### src/rtl/mode_scheduler_if.sv
// mode_scheduler_if: board I/O, mode-block panel feeds and muxed panel outputs of the mode scheduler
interface mode_scheduler_if;
  logic        push_button_mode;
  logic        alarm_enable;
  logic [11:0] current_time;
  logic [11:0] alarm_time;
  logic [1:0]  minigame_activated;
  logic [27:0] seg_in;
  logic [15:0] anode_in;
  logic [39:0] led_in;
  logic [3:0]  ENABLE;
  logic [1:0]  active_mode;
  logic        alarm_pending;
  logic [6:0]  SEG;
  logic [3:0]  ANODE;
  logic [9:0]  LED;
  modport slave (
    input  push_button_mode, alarm_enable, current_time, alarm_time, minigame_activated,
           seg_in, anode_in, led_in,
    output ENABLE, active_mode, alarm_pending, SEG, ANODE, LED
  );
  modport master (
    output push_button_mode, alarm_enable, current_time, alarm_time, minigame_activated,
           seg_in, anode_in, led_in,
    input  ENABLE, active_mode, alarm_pending, SEG, ANODE, LED
  );
endinterface

### src/rtl/mode_scheduler.sv
// mode_scheduler: debounced mode cycling, alarm preemption into mode 4 with restore, panel mux
module mode_scheduler #(
  parameter int DEBOUNCE_MS = 20,
  parameter int WATCHDOG_MS = 5000
) (
  input logic             CLOCK_1ms,
  input logic             RESET,
  mode_scheduler_if.slave bus
);
  localparam int DW = $clog2(DEBOUNCE_MS + 1);
  localparam int WW = $clog2(WATCHDOG_MS);
  localparam logic [1:0] NORMAL  = 2'd0;
  localparam logic [1:0] ALARM   = 2'd1;
  localparam logic [1:0] RESTORE = 2'd2;
  logic          meta_q, sync_q, lvl_q, lvl_d;
  logic [DW-1:0] cnt_q, cnt_d;
  logic [1:0]    state_q, state_d, sel_q, sel_d, saved_q, saved_d;
  logic          seen_q, seen_d, fired_q, fired_d;
  logic [WW-1:0] wd_q, wd_d;
  logic [3:0]    en_q, an_q;
  logic [1:0]    act_q, prev_q;
  logic          pend_q;
  logic [6:0]    seg_q;
  logic [9:0]    led_q;
  logic          flip, press, match, trig;
  always_comb begin
    flip    = (sync_q != lvl_q) && (cnt_q == DW'(DEBOUNCE_MS - 1));
    lvl_d   = flip ? sync_q : lvl_q;
    cnt_d   = (sync_q == lvl_q || flip) ? '0 : cnt_q + 1'b1;
    press   = flip && sync_q;
    match   = bus.alarm_enable && (bus.current_time == bus.alarm_time);
    trig    = (state_q == NORMAL) && match && !fired_q;
    fired_d = !match ? 1'b0 : (trig ? 1'b1 : fired_q);
    state_d = state_q;
    sel_d   = sel_q;
    saved_d = saved_q;
    seen_d  = seen_q;
    wd_d    = wd_q;
    if (state_q == NORMAL) begin
      // a trigger in the same cycle as a press wins and the press is dropped
      if (trig) begin
        saved_d = sel_q;
        sel_d   = 2'd3;
        seen_d  = 1'b0;
        wd_d    = '0;
        state_d = ALARM;
      end else if (press) begin
        sel_d = sel_q + 2'd1;
      end
    end else if (state_q == ALARM) begin
      if (bus.minigame_activated != 2'b00) begin
        seen_d = 1'b1;
        wd_d   = '0;
      end else if (seen_q || wd_q == WW'(WATCHDOG_MS - 1)) begin
        state_d = RESTORE;
      end else begin
        wd_d = (&wd_q) ? wd_q : wd_q + 1'b1;
      end
    end else begin
      sel_d   = saved_q;
      state_d = NORMAL;
    end
  end
  always_ff @(posedge CLOCK_1ms) begin
    if (RESET) begin
      meta_q  <= 1'b0;
      sync_q  <= 1'b0;
      lvl_q   <= 1'b0;
      cnt_q   <= '0;
      state_q <= NORMAL;
      sel_q   <= 2'd0;
      saved_q <= 2'd0;
      seen_q  <= 1'b0;
      fired_q <= 1'b0;
      wd_q    <= '0;
      en_q    <= 4'b0001;
      act_q   <= 2'd0;
      prev_q  <= 2'd0;
      pend_q  <= 1'b0;
      seg_q   <= 7'h7F;
      an_q    <= 4'hF;
      led_q   <= 10'd0;
    end else begin
      meta_q  <= bus.push_button_mode;
      sync_q  <= meta_q;
      lvl_q   <= lvl_d;
      cnt_q   <= cnt_d;
      state_q <= state_d;
      sel_q   <= sel_d;
      saved_q <= saved_d;
      seen_q  <= seen_d;
      fired_q <= fired_d;
      wd_q    <= wd_d;
      en_q    <= 4'b0001 << sel_q;
      act_q   <= sel_q;
      prev_q  <= act_q;
      pend_q  <= (state_q == ALARM);
      // blank for one frame after a switch so the outgoing mode never shows under the new enable
      seg_q   <= (act_q != prev_q) ? 7'h7F : bus.seg_in[7*act_q +: 7];
      an_q    <= (act_q != prev_q) ? 4'hF : bus.anode_in[4*act_q +: 4];
      led_q   <= (act_q != prev_q) ? 10'd0 : bus.led_in[10*act_q +: 10];
    end
  end
  assign bus.ENABLE        = en_q;
  assign bus.active_mode   = act_q;
  assign bus.alarm_pending = pend_q;
  assign bus.SEG           = seg_q;
  assign bus.ANODE         = an_q;
  assign bus.LED           = led_q;
endmodule
### src/flat_wrapper.sv
// flat-port wrapper written by rule: the top's interface ports become plain ports
module mode_scheduler_flat 
#(
  parameter int DEBOUNCE_MS = 20,
  parameter int WATCHDOG_MS = 5000
)
  (CLOCK_1ms, RESET, bus_push_button_mode, bus_alarm_enable, bus_current_time, bus_alarm_time, bus_minigame_activated, bus_seg_in, bus_anode_in, bus_led_in, bus_ENABLE, bus_active_mode, bus_alarm_pending, bus_SEG, bus_ANODE, bus_LED);
  mode_scheduler_if bus_i ();
  input logic CLOCK_1ms;
  input logic RESET;
  input wire logic [$bits(bus_i.push_button_mode)-1:0] bus_push_button_mode;
  input wire logic [$bits(bus_i.alarm_enable)-1:0] bus_alarm_enable;
  input wire logic [$bits(bus_i.current_time)-1:0] bus_current_time;
  input wire logic [$bits(bus_i.alarm_time)-1:0] bus_alarm_time;
  input wire logic [$bits(bus_i.minigame_activated)-1:0] bus_minigame_activated;
  input wire logic [$bits(bus_i.seg_in)-1:0] bus_seg_in;
  input wire logic [$bits(bus_i.anode_in)-1:0] bus_anode_in;
  input wire logic [$bits(bus_i.led_in)-1:0] bus_led_in;
  output wire logic [$bits(bus_i.ENABLE)-1:0] bus_ENABLE;
  output wire logic [$bits(bus_i.active_mode)-1:0] bus_active_mode;
  output wire logic [$bits(bus_i.alarm_pending)-1:0] bus_alarm_pending;
  output wire logic [$bits(bus_i.SEG)-1:0] bus_SEG;
  output wire logic [$bits(bus_i.ANODE)-1:0] bus_ANODE;
  output wire logic [$bits(bus_i.LED)-1:0] bus_LED;
  assign bus_i.push_button_mode = bus_push_button_mode;
  assign bus_i.alarm_enable = bus_alarm_enable;
  assign bus_i.current_time = bus_current_time;
  assign bus_i.alarm_time = bus_alarm_time;
  assign bus_i.minigame_activated = bus_minigame_activated;
  assign bus_i.seg_in = bus_seg_in;
  assign bus_i.anode_in = bus_anode_in;
  assign bus_i.led_in = bus_led_in;
  assign bus_ENABLE = bus_i.ENABLE;
  assign bus_active_mode = bus_i.active_mode;
  assign bus_alarm_pending = bus_i.alarm_pending;
  assign bus_SEG = bus_i.SEG;
  assign bus_ANODE = bus_i.ANODE;
  assign bus_LED = bus_i.LED;
  mode_scheduler #(.DEBOUNCE_MS(DEBOUNCE_MS), .WATCHDOG_MS(WATCHDOG_MS)) u_core (.CLOCK_1ms(CLOCK_1ms), .RESET(RESET), .bus(bus_i));
endmodule
### config.mk
export PLATFORM = ihp-sg13g2
export DESIGN_NAME = mode_scheduler_flat
export DESIGN_NICKNAME = d
export VERILOG_FILES = /design/src/rtl/mode_scheduler_if.sv /design/src/rtl/mode_scheduler.sv /design/src/flat_wrapper.sv
export SDC_FILE = /design/constraint.sdc
export NUM_CORES = 1
export LEC_CHECK = 0
export BUFFER_PORTS_ARGS = -buffer_cell sg13g2_buf_2
export CAP_MARGIN = 20
export CORE_ASPECT_RATIO = 1.75
export CORE_UTILIZATION = 50
export DETAILED_ROUTE_END_ITERATION = 16
export MAX_ROUTING_LAYER = Metal4
export PLACE_DENSITY = 0.85
export SLEW_MARGIN = 20
export SYNTH_ARGS = -nofsm -noshare
export SYNTH_HDL_FRONTEND = slang
export SYNTH_SLANG_ARGS = --single-unit
### constraint.sdc
create_clock -name CLOCK_1ms -period 1.8 [get_ports CLOCK_1ms]
set_input_delay 0.18 -clock CLOCK_1ms [delete_from_list [all_inputs] [get_ports CLOCK_1ms]]
set_output_delay 0.18 -clock CLOCK_1ms [all_outputs]
set_load 0.1 [all_outputs]
==> results of run 1 <==
==> routing by layer <==
metal / part of all wire (%) / GRT usage [%] / wire (um) / vias up
Metal1: - / - / - / 1529
Metal3: 39 / 12.82 / 5585 / 128
Metal4: 5.8 / 0.2331 / 835 / 0
Metal2: 55 / 28.48 / 7902 / 1293
Metal5: 0 / - / 0 / -
==> power by group through the flow <==
stage	Combinational, mW	Clock (mW)	Sequential, mW
2_1_floorplan	0.0746	0	1.88
3_3_place_gp	0.265	0	1.80
3_5_place_dp	0.272	0	1.80
4_1_cts	0.278	1.85	1.79
5_1_grt	0.298	1.90	1.79
6_report	0.281	1.82	1.79
==> logic make-up after synthesis <==
group | share of synthesized area, %
flops | 49.34
simple gates | 21.06
other cells | 0.1239
buf+inv | 3.500
xor+xnor | 4.707
compound gates | 7.616
mux | 13.66
==> cells in the final DEF, fill, tap and decap left out, types with 2 or more instances in the layout <==
| master | count |
|---|---|
| a21o_1 | 10 |
| a21oi_1 | 9 |
| a221oi_1 | 3 |
| a22oi_1 | 4 |
| and2_1 | 13 |
| and3_1 | 4 |
| buf_1 | 15 |
| buf_16 | 16 |
| buf_2 | 142 |
| dfrbpq_1 | 59 |
| inv_1 | 18 |
| mux4_1 | 21 |
| nand2_1 | 14 |
| nand2b_1 | 18 |
| nand3_1 | 15 |
| nand3b_1 | 3 |
| nand4_1 | 9 |
| nor2_1 | 17 |
| nor2b_1 | 11 |
| nor3_1 | 7 |
| nor4_1 | 6 |
| nor4_2 | 2 |
| o21ai_1 | 15 |
| or2_1 | 5 |
| or3_1 | 2 |
| tiehi | 59 |
| xnor2_1 | 15 |
| xor2_1 | 4 |
==> registers in the layout (all words and copies together) (netlist names), 4 cells and up <==
signal,cells
u_core.bus.ANODE,4
u_core.bus.ENABLE,4
u_core.bus.LED,10
u_core.bus.SEG,7
u_core.cnt_q,5
u_core.wd_q,13
==> worst min-delay path by stage <==
stage / startpoint / endpoint / slack, ns / cells past startpoint
floorplan: u_core.meta_q / u_core.sync_q / 0.25 / 1
global placement: u_core.meta_q / u_core.sync_q / 0.25 / 1
detailed placement: u_core.meta_q / u_core.sync_q / 0.25 / 1
CTS: bus_push_button_mode / u_core.meta_q / 0.03 / 2
global route: bus_push_button_mode / u_core.meta_q / 0.02 / 2
finish: bus_push_button_mode / u_core.meta_q / 0.04 / 2
==> metrics by stage <==
step                      area (um2)  util, %  instances
after floorplan                 6280        -        357
after global placement          7542    66.48        501
after detailed placement        7542    66.48        501
after CTS                       8319    73.32        523
after global routing            8319    73.32        523
final                           8319    73.32        523
==> worst max-delay path, stage by stage (launching register included) <==
cell,delay (ns)
dfrbpq_1,0.22
nand4_1,0.25
nor2_2,0.16
a221oi_1,0.18
or2_2,0.21
a21oi_2,0.16
a21o_1,0.15
==> final cells by class <==
type / count / area share (%)
sequential: 59 / 34.74
multi-input combinational: 213 / 33.13
timing repair buffer: 157 / 16.79
clock buffer: 17 / 9.008
tie: 59 / 5.147
inverter: 13 / 0.8506
clock inverter: 5 / 0.3272
==> run_results.csv, run 1 <==
group,metric,value,unit
pwr,pwr-share-clk,46.8,%
pwr,internal-power,3.232,mW
timing,finalCritPeriodShare,81.07,%
placement,post-dp-hpwl,11000,um
layout,fill_cells,465,
synth,synth_top_cell_area_share,49.34,%
worst_setup_path,critPathLaunch,"u_core.wd_q[3]",
global_routing,first_global_vias,2951,
synth,avgSynthCellArea,19.59,um2
timing,relSlewSlack,83.71,%
cts,htreeDepth,4,
placement,port_buffers,141,
die,io_pins,142,
synth,seq_area_frac_synth,49.34,%
layout,drive_gt1_share,31.55,%
pwr,power,3.884,mW
cts,clock_latency,0.29,ns
worst_setup_path,crit_arrival,1.63,ns
flow_run,cap_violations,0,
timing,fin_crit,1.459,ns
cts,path_clk_slew,0.03,ns
synth,synthTopCellsByArea,"dfrbpq_1 (49%), mux4_1 (14%), xnor2_1 (3.7%)",
die,core-area,11350,um2
worst_setup_path,reg2reg_depth,6,
route,ant_nets,0,
timing,rsz0062_at_grt,"false",
layout,syn_to_final_growth,41.99,%
timing,fin_skew,0.004939,ns
layout,multiInputGateArea,2756,um2
route,vias_per_cell,5.641,
cts,cts.hold.buffers_added,0,
pwr,leakagePower,260.4,nW
pwr,seqPwrFrac,46.0,%
synth,synthFlopType,"dfrbpq_1",
synth,ys_top_cells_by_count,"dfrbpq_1 (59), mux4_1 (21), nand2b_1 (18)",
layout,nets,634,
timing,worst_hold_slack,0.04491,ns
worst_setup_path,crit_end,"u_core.wd_q[3]",
pwr,p_comb_share,7.2,%
timing,tns,0,ns
route,routedWlPerCell,27.39,um
worst_setup_path,r2r_end,"u_core.wd_q[3]",
worst_setup_path,endpoint_kind,"flop",
die,dieArea,20820,um2
die,rows,37,
timing,setup_violations,0,
global_routing,global_route.usage.total,13.73,%
cts,cts_buffers,17,
cts,cts_tree,"built",
synth,yosys_register_bits,59,
worst_setup_path,rrSetupSlack,0.34,ns
layout,antenna_cells,0,
route,routed_wl,14320,um
die,taps,0,
outcome,violations,"max-fanout violations",
placement,dp_slack,0.3617,ns
pwr,p_sw,0.6517,mW
outcome,outcome,"complete, but fails checks",
pwr,swShare,16.78,%
worst_setup_path,r2r_start,"u_core.wd_q[3]",
cts,clockBufferDepth,2,
worst_setup_path,cp_max_fo,7,
synth,synth_most_common_cell,"dfrbpq_1",
route,drt_iter0_drc,202,
global_routing,grt_overflow,0,
timing,layout_setup_ws,0.3407,ns
layout,regArea,2890,um2
global_routing,antenna_found_initial,0,
cts,cts_setup_buffers,0,
synth,synthDistinctLibCells,35,
synth,syn_inst,299,
worst_setup_path,path_class,"reg2reg",
cts,cts_root_buffer,"buf_8",
timing,tightestPinTransition,0.4084,ns
route,dr.pass1.iters,4,
timing,max_freq,0.6853,GHz
die,die_h,178.2,um
timing,hold_violations,0,
route,vias,2950,
route,post-route-drc-count,0,
pwr,ir_worst_vdd,6820,uV
worst_setup_path,crit_path_start_kind,"flop",
timing,drv_fanout,1,
worst_hold_path,min_path_type,"in2reg",
worst_setup_path,required,1.97,ns
cts,clock-sinks,59,
global_routing,grt_pass1_wl,21840,um
pwr,cellPowerDensity,466.9,nW/um2
die,start_util,51.64,%
die,die_w,116.8,um
global_routing,grt_max_degree,17,
synth,yosys_warnings,1,
placement,gp_congestion,0.7677,
synth,syn_area,5859,um2
cts,cts_resized,0,
timing,drv_slew,0,
synth,yosysTopAreaCell,"dfrbpq_1",
No activity file was read; power rests on OpenSTA's default activity.
==> run 2: changes to the inputs <==
CORE_UTILIZATION = 45   (was 50)
PLACE_DENSITY = 0.81   (was 0.85)
clock period = 1.3 ns   (was 1.8 ns; I/O delays follow)
==> run_results.csv, run 2 (same netlist as run 1, synthesis figures left out) <==
group,metric,value,unit
worst_setup_path,cp_max_fo,7,
layout,syn_to_final_growth,48.28,%
layout,regArea,2899,um2
die,rows,39,
worst_setup_path,rrSetupSlack,0.06,ns
cts,cts_buffers,17,
die,start_util,46.25,%
global_routing,grt_overflow,0,
cts,path_clk_slew,0.03,ns
timing,relSlewSlack,88.83,%
route,metal2Wirelength,8305,um
route,routedWlPerCell,25.84,um
timing,hold_violations,0,
route,dr.pass1.iters,5,
global_routing,first_global_vias,3098,
cts,clock_latency,0.29,ns
global_routing,groute.layer.metal4.usage,0.1224,%
layout,antenna_cells,0,
die,dieArea,22550,um2
worst_setup_path,crit_path_start_kind,"flop",
worst_setup_path,crit_arrival,1.41,ns
timing,finalCritPeriodShare,95.04,%
flow_run,cap_violations,0,
global_routing,metal2_usage,25.31,%
layout,layout_common_cells,"buf_2 (149), tiehi (59), dfrbpq_1 (54)",
layout,nets,666,
placement,post-dp-hpwl,11640,um
timing,max_freq,0.8094,GHz
pwr,leakagePower,317.6,nW
timing,fin_skew,0.005438,ns
placement,gp_congestion,0.6733,
cts,cts_root_buffer,"buf_8",
layout,top_register,"u_core.wd_q",
route,vias_per_cell,5.414,
timing,layout_setup_ws,0.06452,ns
global_routing,antenna_found_initial,0,
timing,rsz0062_at_grt,"true",
global_routing,metal3_usage,11.82,%
pwr,ir_worst_vdd,5296,uV
worst_setup_path,endpoint_kind,"flop",
global_routing,grt_pass1_wl,21870,um
layout,final_common_cell,"buf_2",
placement,dp_slack,0.01841,ns
pwr,power,5.500,mW
worst_setup_path,path_class,"reg2reg",
global_routing,grt_max_degree,17,
layout,final-instance-count-excl-fill,565,
timing,drv_slew,0,
worst_hold_path,min_path_type,"in2reg",
layout,fin_area,8687,um2
die,io_pins,142,
global_routing,grt-busiest-layer,"Metal2",
route,wl_metal4,708,um
worst_setup_path,required,1.47,ns
placement,dpl_cell_area,7764,um2
worst_setup_path,path_cells,"nand4_1, nor3_2, a221oi_1, or2_2, a21oi_2, a21o_1",
cts,htreeDepth,4,
layout,largest_reg_flops,13,
outcome,violations,"max-fanout violations",
die,die_w,121.3,um
route,drt_iter0_drc,217,
cts,cts_tree,"built",
route,ant_nets,0,
route,vias,3059,
layout,multiInputGateArea,2781,um2
pwr,cellPowerDensity,633.1,nW/um2
die,taps,0,
worst_setup_path,crit_path_top_delay_cell,"dfrbpq_1",
route,post-route-drc-count,0,
die,core-area,12670,um2
layout,drive_gt1_share,32.39,%
global_routing,global_route.usage.total,12.37,%
outcome,outcome,"complete, but fails checks",
layout,fill_cells,581,
placement,port_buffers,141,
worst_setup_path,max_stage_delay,0.20,ns
layout,utilization,68.59,%
timing,fin_crit,1.235,ns
timing,setup_violations,0,
cts,clock-sinks,59,
route,wl_metal3,5587,um
timing,tns,0,ns
timing,tightestPinTransition,0.2800,ns
timing,worst_hold_slack,0.1357,ns
cts,clockBufferDepth,2,
route,routed_wl,14600,um
die,die_h,185.9,um
placement,placed_cells,530,
timing,drv_fanout,1,
-- run 2: cell types whose count changed in the layout (fill, tap and decap cells not counted), sizes merged --
cell / before / now
dlygate4sd3: 0 / 1
buf: 174 / 215
-- run 2: critical path, delay by kind of cell, from the launching register on --
kind / cells / cell delay (ns)
AOI/OAI and AO/OA: 3 / 0.42
DFF: 1 / 0.20
and+or+nand+nor: 3 / 0.48
-- run 2: power breakdown --
part | switching, mW | internal (mW) | total, mW
sequential | 0.00680 | 2.47 | 2.47
combinational | 0.226 | 0.165 | 0.391
clock | 0.700 | 1.93 | 2.64
-- run 2: area by class of cell --
class	instances	area share, %
clock buffer	27	9.461
clock inverter	5	0.3133
inverter	13	0.8145
multi-input combinational	213	32.02
sequential	59	33.38
tie	59	4.929
timing repair buffer	189	19.09
-- run 2: layer usage --
layer   share of wire, %  vias to the layer above
Metal1                 -                     1603
Metal2                57                     1322
Metal3                38                      134
Metal4               4.8                        0
Metal5                 0                        -
-- run 2: worst paths after layout --
check | end | startpoint | cells after the start
setup / recovery | u_core.wd_q[4] | u_core.wd_q[10] | 6
hold / removal | u_core.bus.alarm_pending | RESET | 2
setup reg to reg | u_core.wd_q[4] | u_core.wd_q[10] | 6
hold reg to reg | u_core.sync_q | u_core.meta_q | 1
-- run 2: repair_timing --
| item | CTS | global route |
|---|---|---|
| pin swaps | 1 | 9 |
| setup buffers | 2 | 0 |
| setup endpoints to repair | 1 | 9 |
| endpoints found under the hold margin | 1 | 0 |
| hold buffers | 1 | 0 |
| resized for setup | 0 | 13 |
==> run 3: changes to the inputs <==
PLACE_DENSITY = 0.78   (was 0.81)
==> run_results.csv, run 3 (same netlist as run 1, synthesis figures left out) <==
group,metric,value,unit
timing,fin_skew,0.004945,ns
pwr,pwr-share-clk,48.1,%
die,io_pins,142,
layout,syn_to_final_growth,47.14,%
pwr,p_sw,0.9430,mW
cts,cts_root_buffer,"buf_8",
timing,worst_hold_slack,0.1468,ns
placement,port_buffers,141,
worst_setup_path,rrSetupSlack,0.002,ns
layout,drive_gt1_share,31.61,%
die,die_h,185.9,um
global_routing,antenna_found_initial,0,
die,die_w,121.3,um
timing,relSlewSlack,89.74,%
worst_hold_path,min_path_type,"in2reg",
flow_run,cap_violations,0,
route,vias_per_cell,5.407,
pwr,swShare,17.12,%
worst_setup_path,path_class,"reg2reg",
global_routing,grt_max_degree,17,
timing,fin_crit,1.298,ns
worst_setup_path,crit_path_start_kind,"flop",
timing,max_freq,0.7705,GHz
cts,cts_buffers,17,
worst_setup_path,cp_max_fo,5,
global_routing,metal3_usage,10.75,%
global_routing,metal2_usage,26.08,%
layout,layout_common_cells,"buf_2 (147), tiehi (59), dfrbpq_1 (53)",
die,dieArea,22550,um2
cts,clock_latency,0.30,ns
layout,nets,661,
placement,post-dp-hpwl,11580,um
global_routing,first_global_vias,3011,
cts,htreeDepth,4,
route,post-route-drc-count,0,
layout,final_common_cell,"buf_2",
worst_hold_path,whs_path_depth,4,
timing,hold_violations,0,
die,rows,39,
die,taps,0,
worst_setup_path,path_cells,"and3_1, nor2b_1, a221oi_1, buf_1, buf_2, nand3_1, o21ai_1, a21o_1",
pwr,seqPwrFrac,44.9,%
global_routing,grt-busiest-layer,"Metal2",
worst_hold_path,holdPathEnd,"u_core.seen_q",
route,vias,3028,
timing,tightestPinTransition,0.2572,ns
route,ant_nets,0,
route,drt_iter0_drc,224,
global_routing,groute.layer.metal4.usage,0.4694,%
pwr,power,5.510,mW
worst_setup_path,max_stage_delay,0.26,ns
layout,antenna_cells,0,
pwr,p_comb_share,7.0,%
outcome,outcome,"complete, but fails checks",
route,routedWlPerCell,25.81,um
die,core-area,12670,um2
worst_setup_path,reg2reg_depth,8,
cts,path_clk_slew,0.03,ns
timing,finalCritPeriodShare,99.84,%
cts,clock-sinks,59,
route,dr.pass1.iters,4,
pwr,ir_worst_vdd,8682,uV
pwr,leakagePower,321.1,nW
cts,cts_tree,"built",
global_routing,grt_pass1_wl,21530,um
pwr,internal-power,4.566,mW
global_routing,global_route.usage.total,12.30,%
worst_hold_path,hp-start,"bus_minigame_activated[1]",
worst_setup_path,crit_arrival,1.48,ns
worst_setup_path,required,1.48,ns
pwr,cellPowerDensity,639.2,nW/um2
worst_setup_path,r2r_start,"u_core.wd_q[9]",
outcome,violations,"max-fanout violations",
global_routing,grt_overflow,0,
timing,setup_violations,0,
worst_setup_path,crit_path_top_delay_cell,"a221oi_1",
timing,drv_slew,0,
timing,drv_fanout,1,
worst_setup_path,endpoint_kind,"flop",
layout,top_register,"u_core.wd_q",
route,routed_wl,14450,um
die,start_util,46.25,%
layout,largest_reg_flops,13,
placement,gp_congestion,0.7225,
cts,clockBufferDepth,2,
worst_setup_path,r2r_end,"u_core.wd_q[4]",
==> run 3: worst max path at each step <==
stage	start	end	slack (ns)	cells past startpoint
floorplan	u_core.wd_q[0]	u_core.wd_q[4]	0.04	8
global placement	bus_alarm_time[0]	u_core.wd_q[4]	0.06	7
detailed placement	bus_current_time[1]	u_core.sel_q[0]	0.03	7
CTS	u_core.wd_q[1]	u_core.wd_q[8]	0.04	7
global route	u_core.wd_q[6]	u_core.wd_q[11]	-0.04	6
finish	u_core.wd_q[9]	u_core.wd_q[4]	0.002	8
==> run 3: power groups by stage <==
| stage | registers (mW) | logic (mW) | clock network, mW |
|---|---|---|---|
| 4_1_cts | 2.47 | 0.384 | 2.68 |
| 3_5_place_dp | 2.49 | 0.379 | 0 |
| 3_3_place_gp | 2.49 | 0.370 | 0 |
| 6_report | 2.47 | 0.387 | 2.65 |
| 5_1_grt | 2.47 | 0.413 | 2.78 |
| 2_1_floorplan | 2.61 | 0.103 | 0 |
==> run 3: cell type report <==
class	instances	area, um2
clock inverters	5	27.22
repair buffers	184	1611
flip-flops and latches	59	2901
fillers	584	4046
clock buffers	27	821.9
inverters	13	70.76
tie cells	59	428.2
multi-input cells	213	2760
==> run 3: routing by layer <==
layer / wire length (um) / part of all wire, %
Metal5: 0 / 0
Metal4: 667 / 4.6
Metal3: 5276 / 37
Metal2: 8507 / 59
==> run 3: repair_timing <==
| item | in CTS | in global routing |
|---|---|---|
| pin swaps | 0 | 9 |
| endpoints found under the setup margin | 1 | 10 |
| hold buffers | 1 | 0 |
| hold endpoints to repair | 1 | 0 |
| setup buffers | 0 | 3 |
| resized for setup | 1 | 8 |
==> run 3: per-stage QoR <==
stage	util (%)	setup TNS, ns	std cells	cell area (um2)	setup slack (ns)
finish	68.06	0	560	8620	0.002064
global route	68.06	-0.2069	560	8620	-0.03714
CTS	67.76	0	557	8582	0.03568
detailed placement	60.91	0	524	7715	0.03026
global placement	60.91	0	524	7715	0.05854
floorplan	-	0	357	6283	0.04379
==> run 3: worst max-delay path: cells and delay by family, from the launching register on <==
family                 cells  cell delay (ns)
flip-flops                 1             0.20
buffers and inverters      2             0.24
AO/OA/AOI/OAI              3             0.47
AND/OR/NAND/NOR            3             0.27
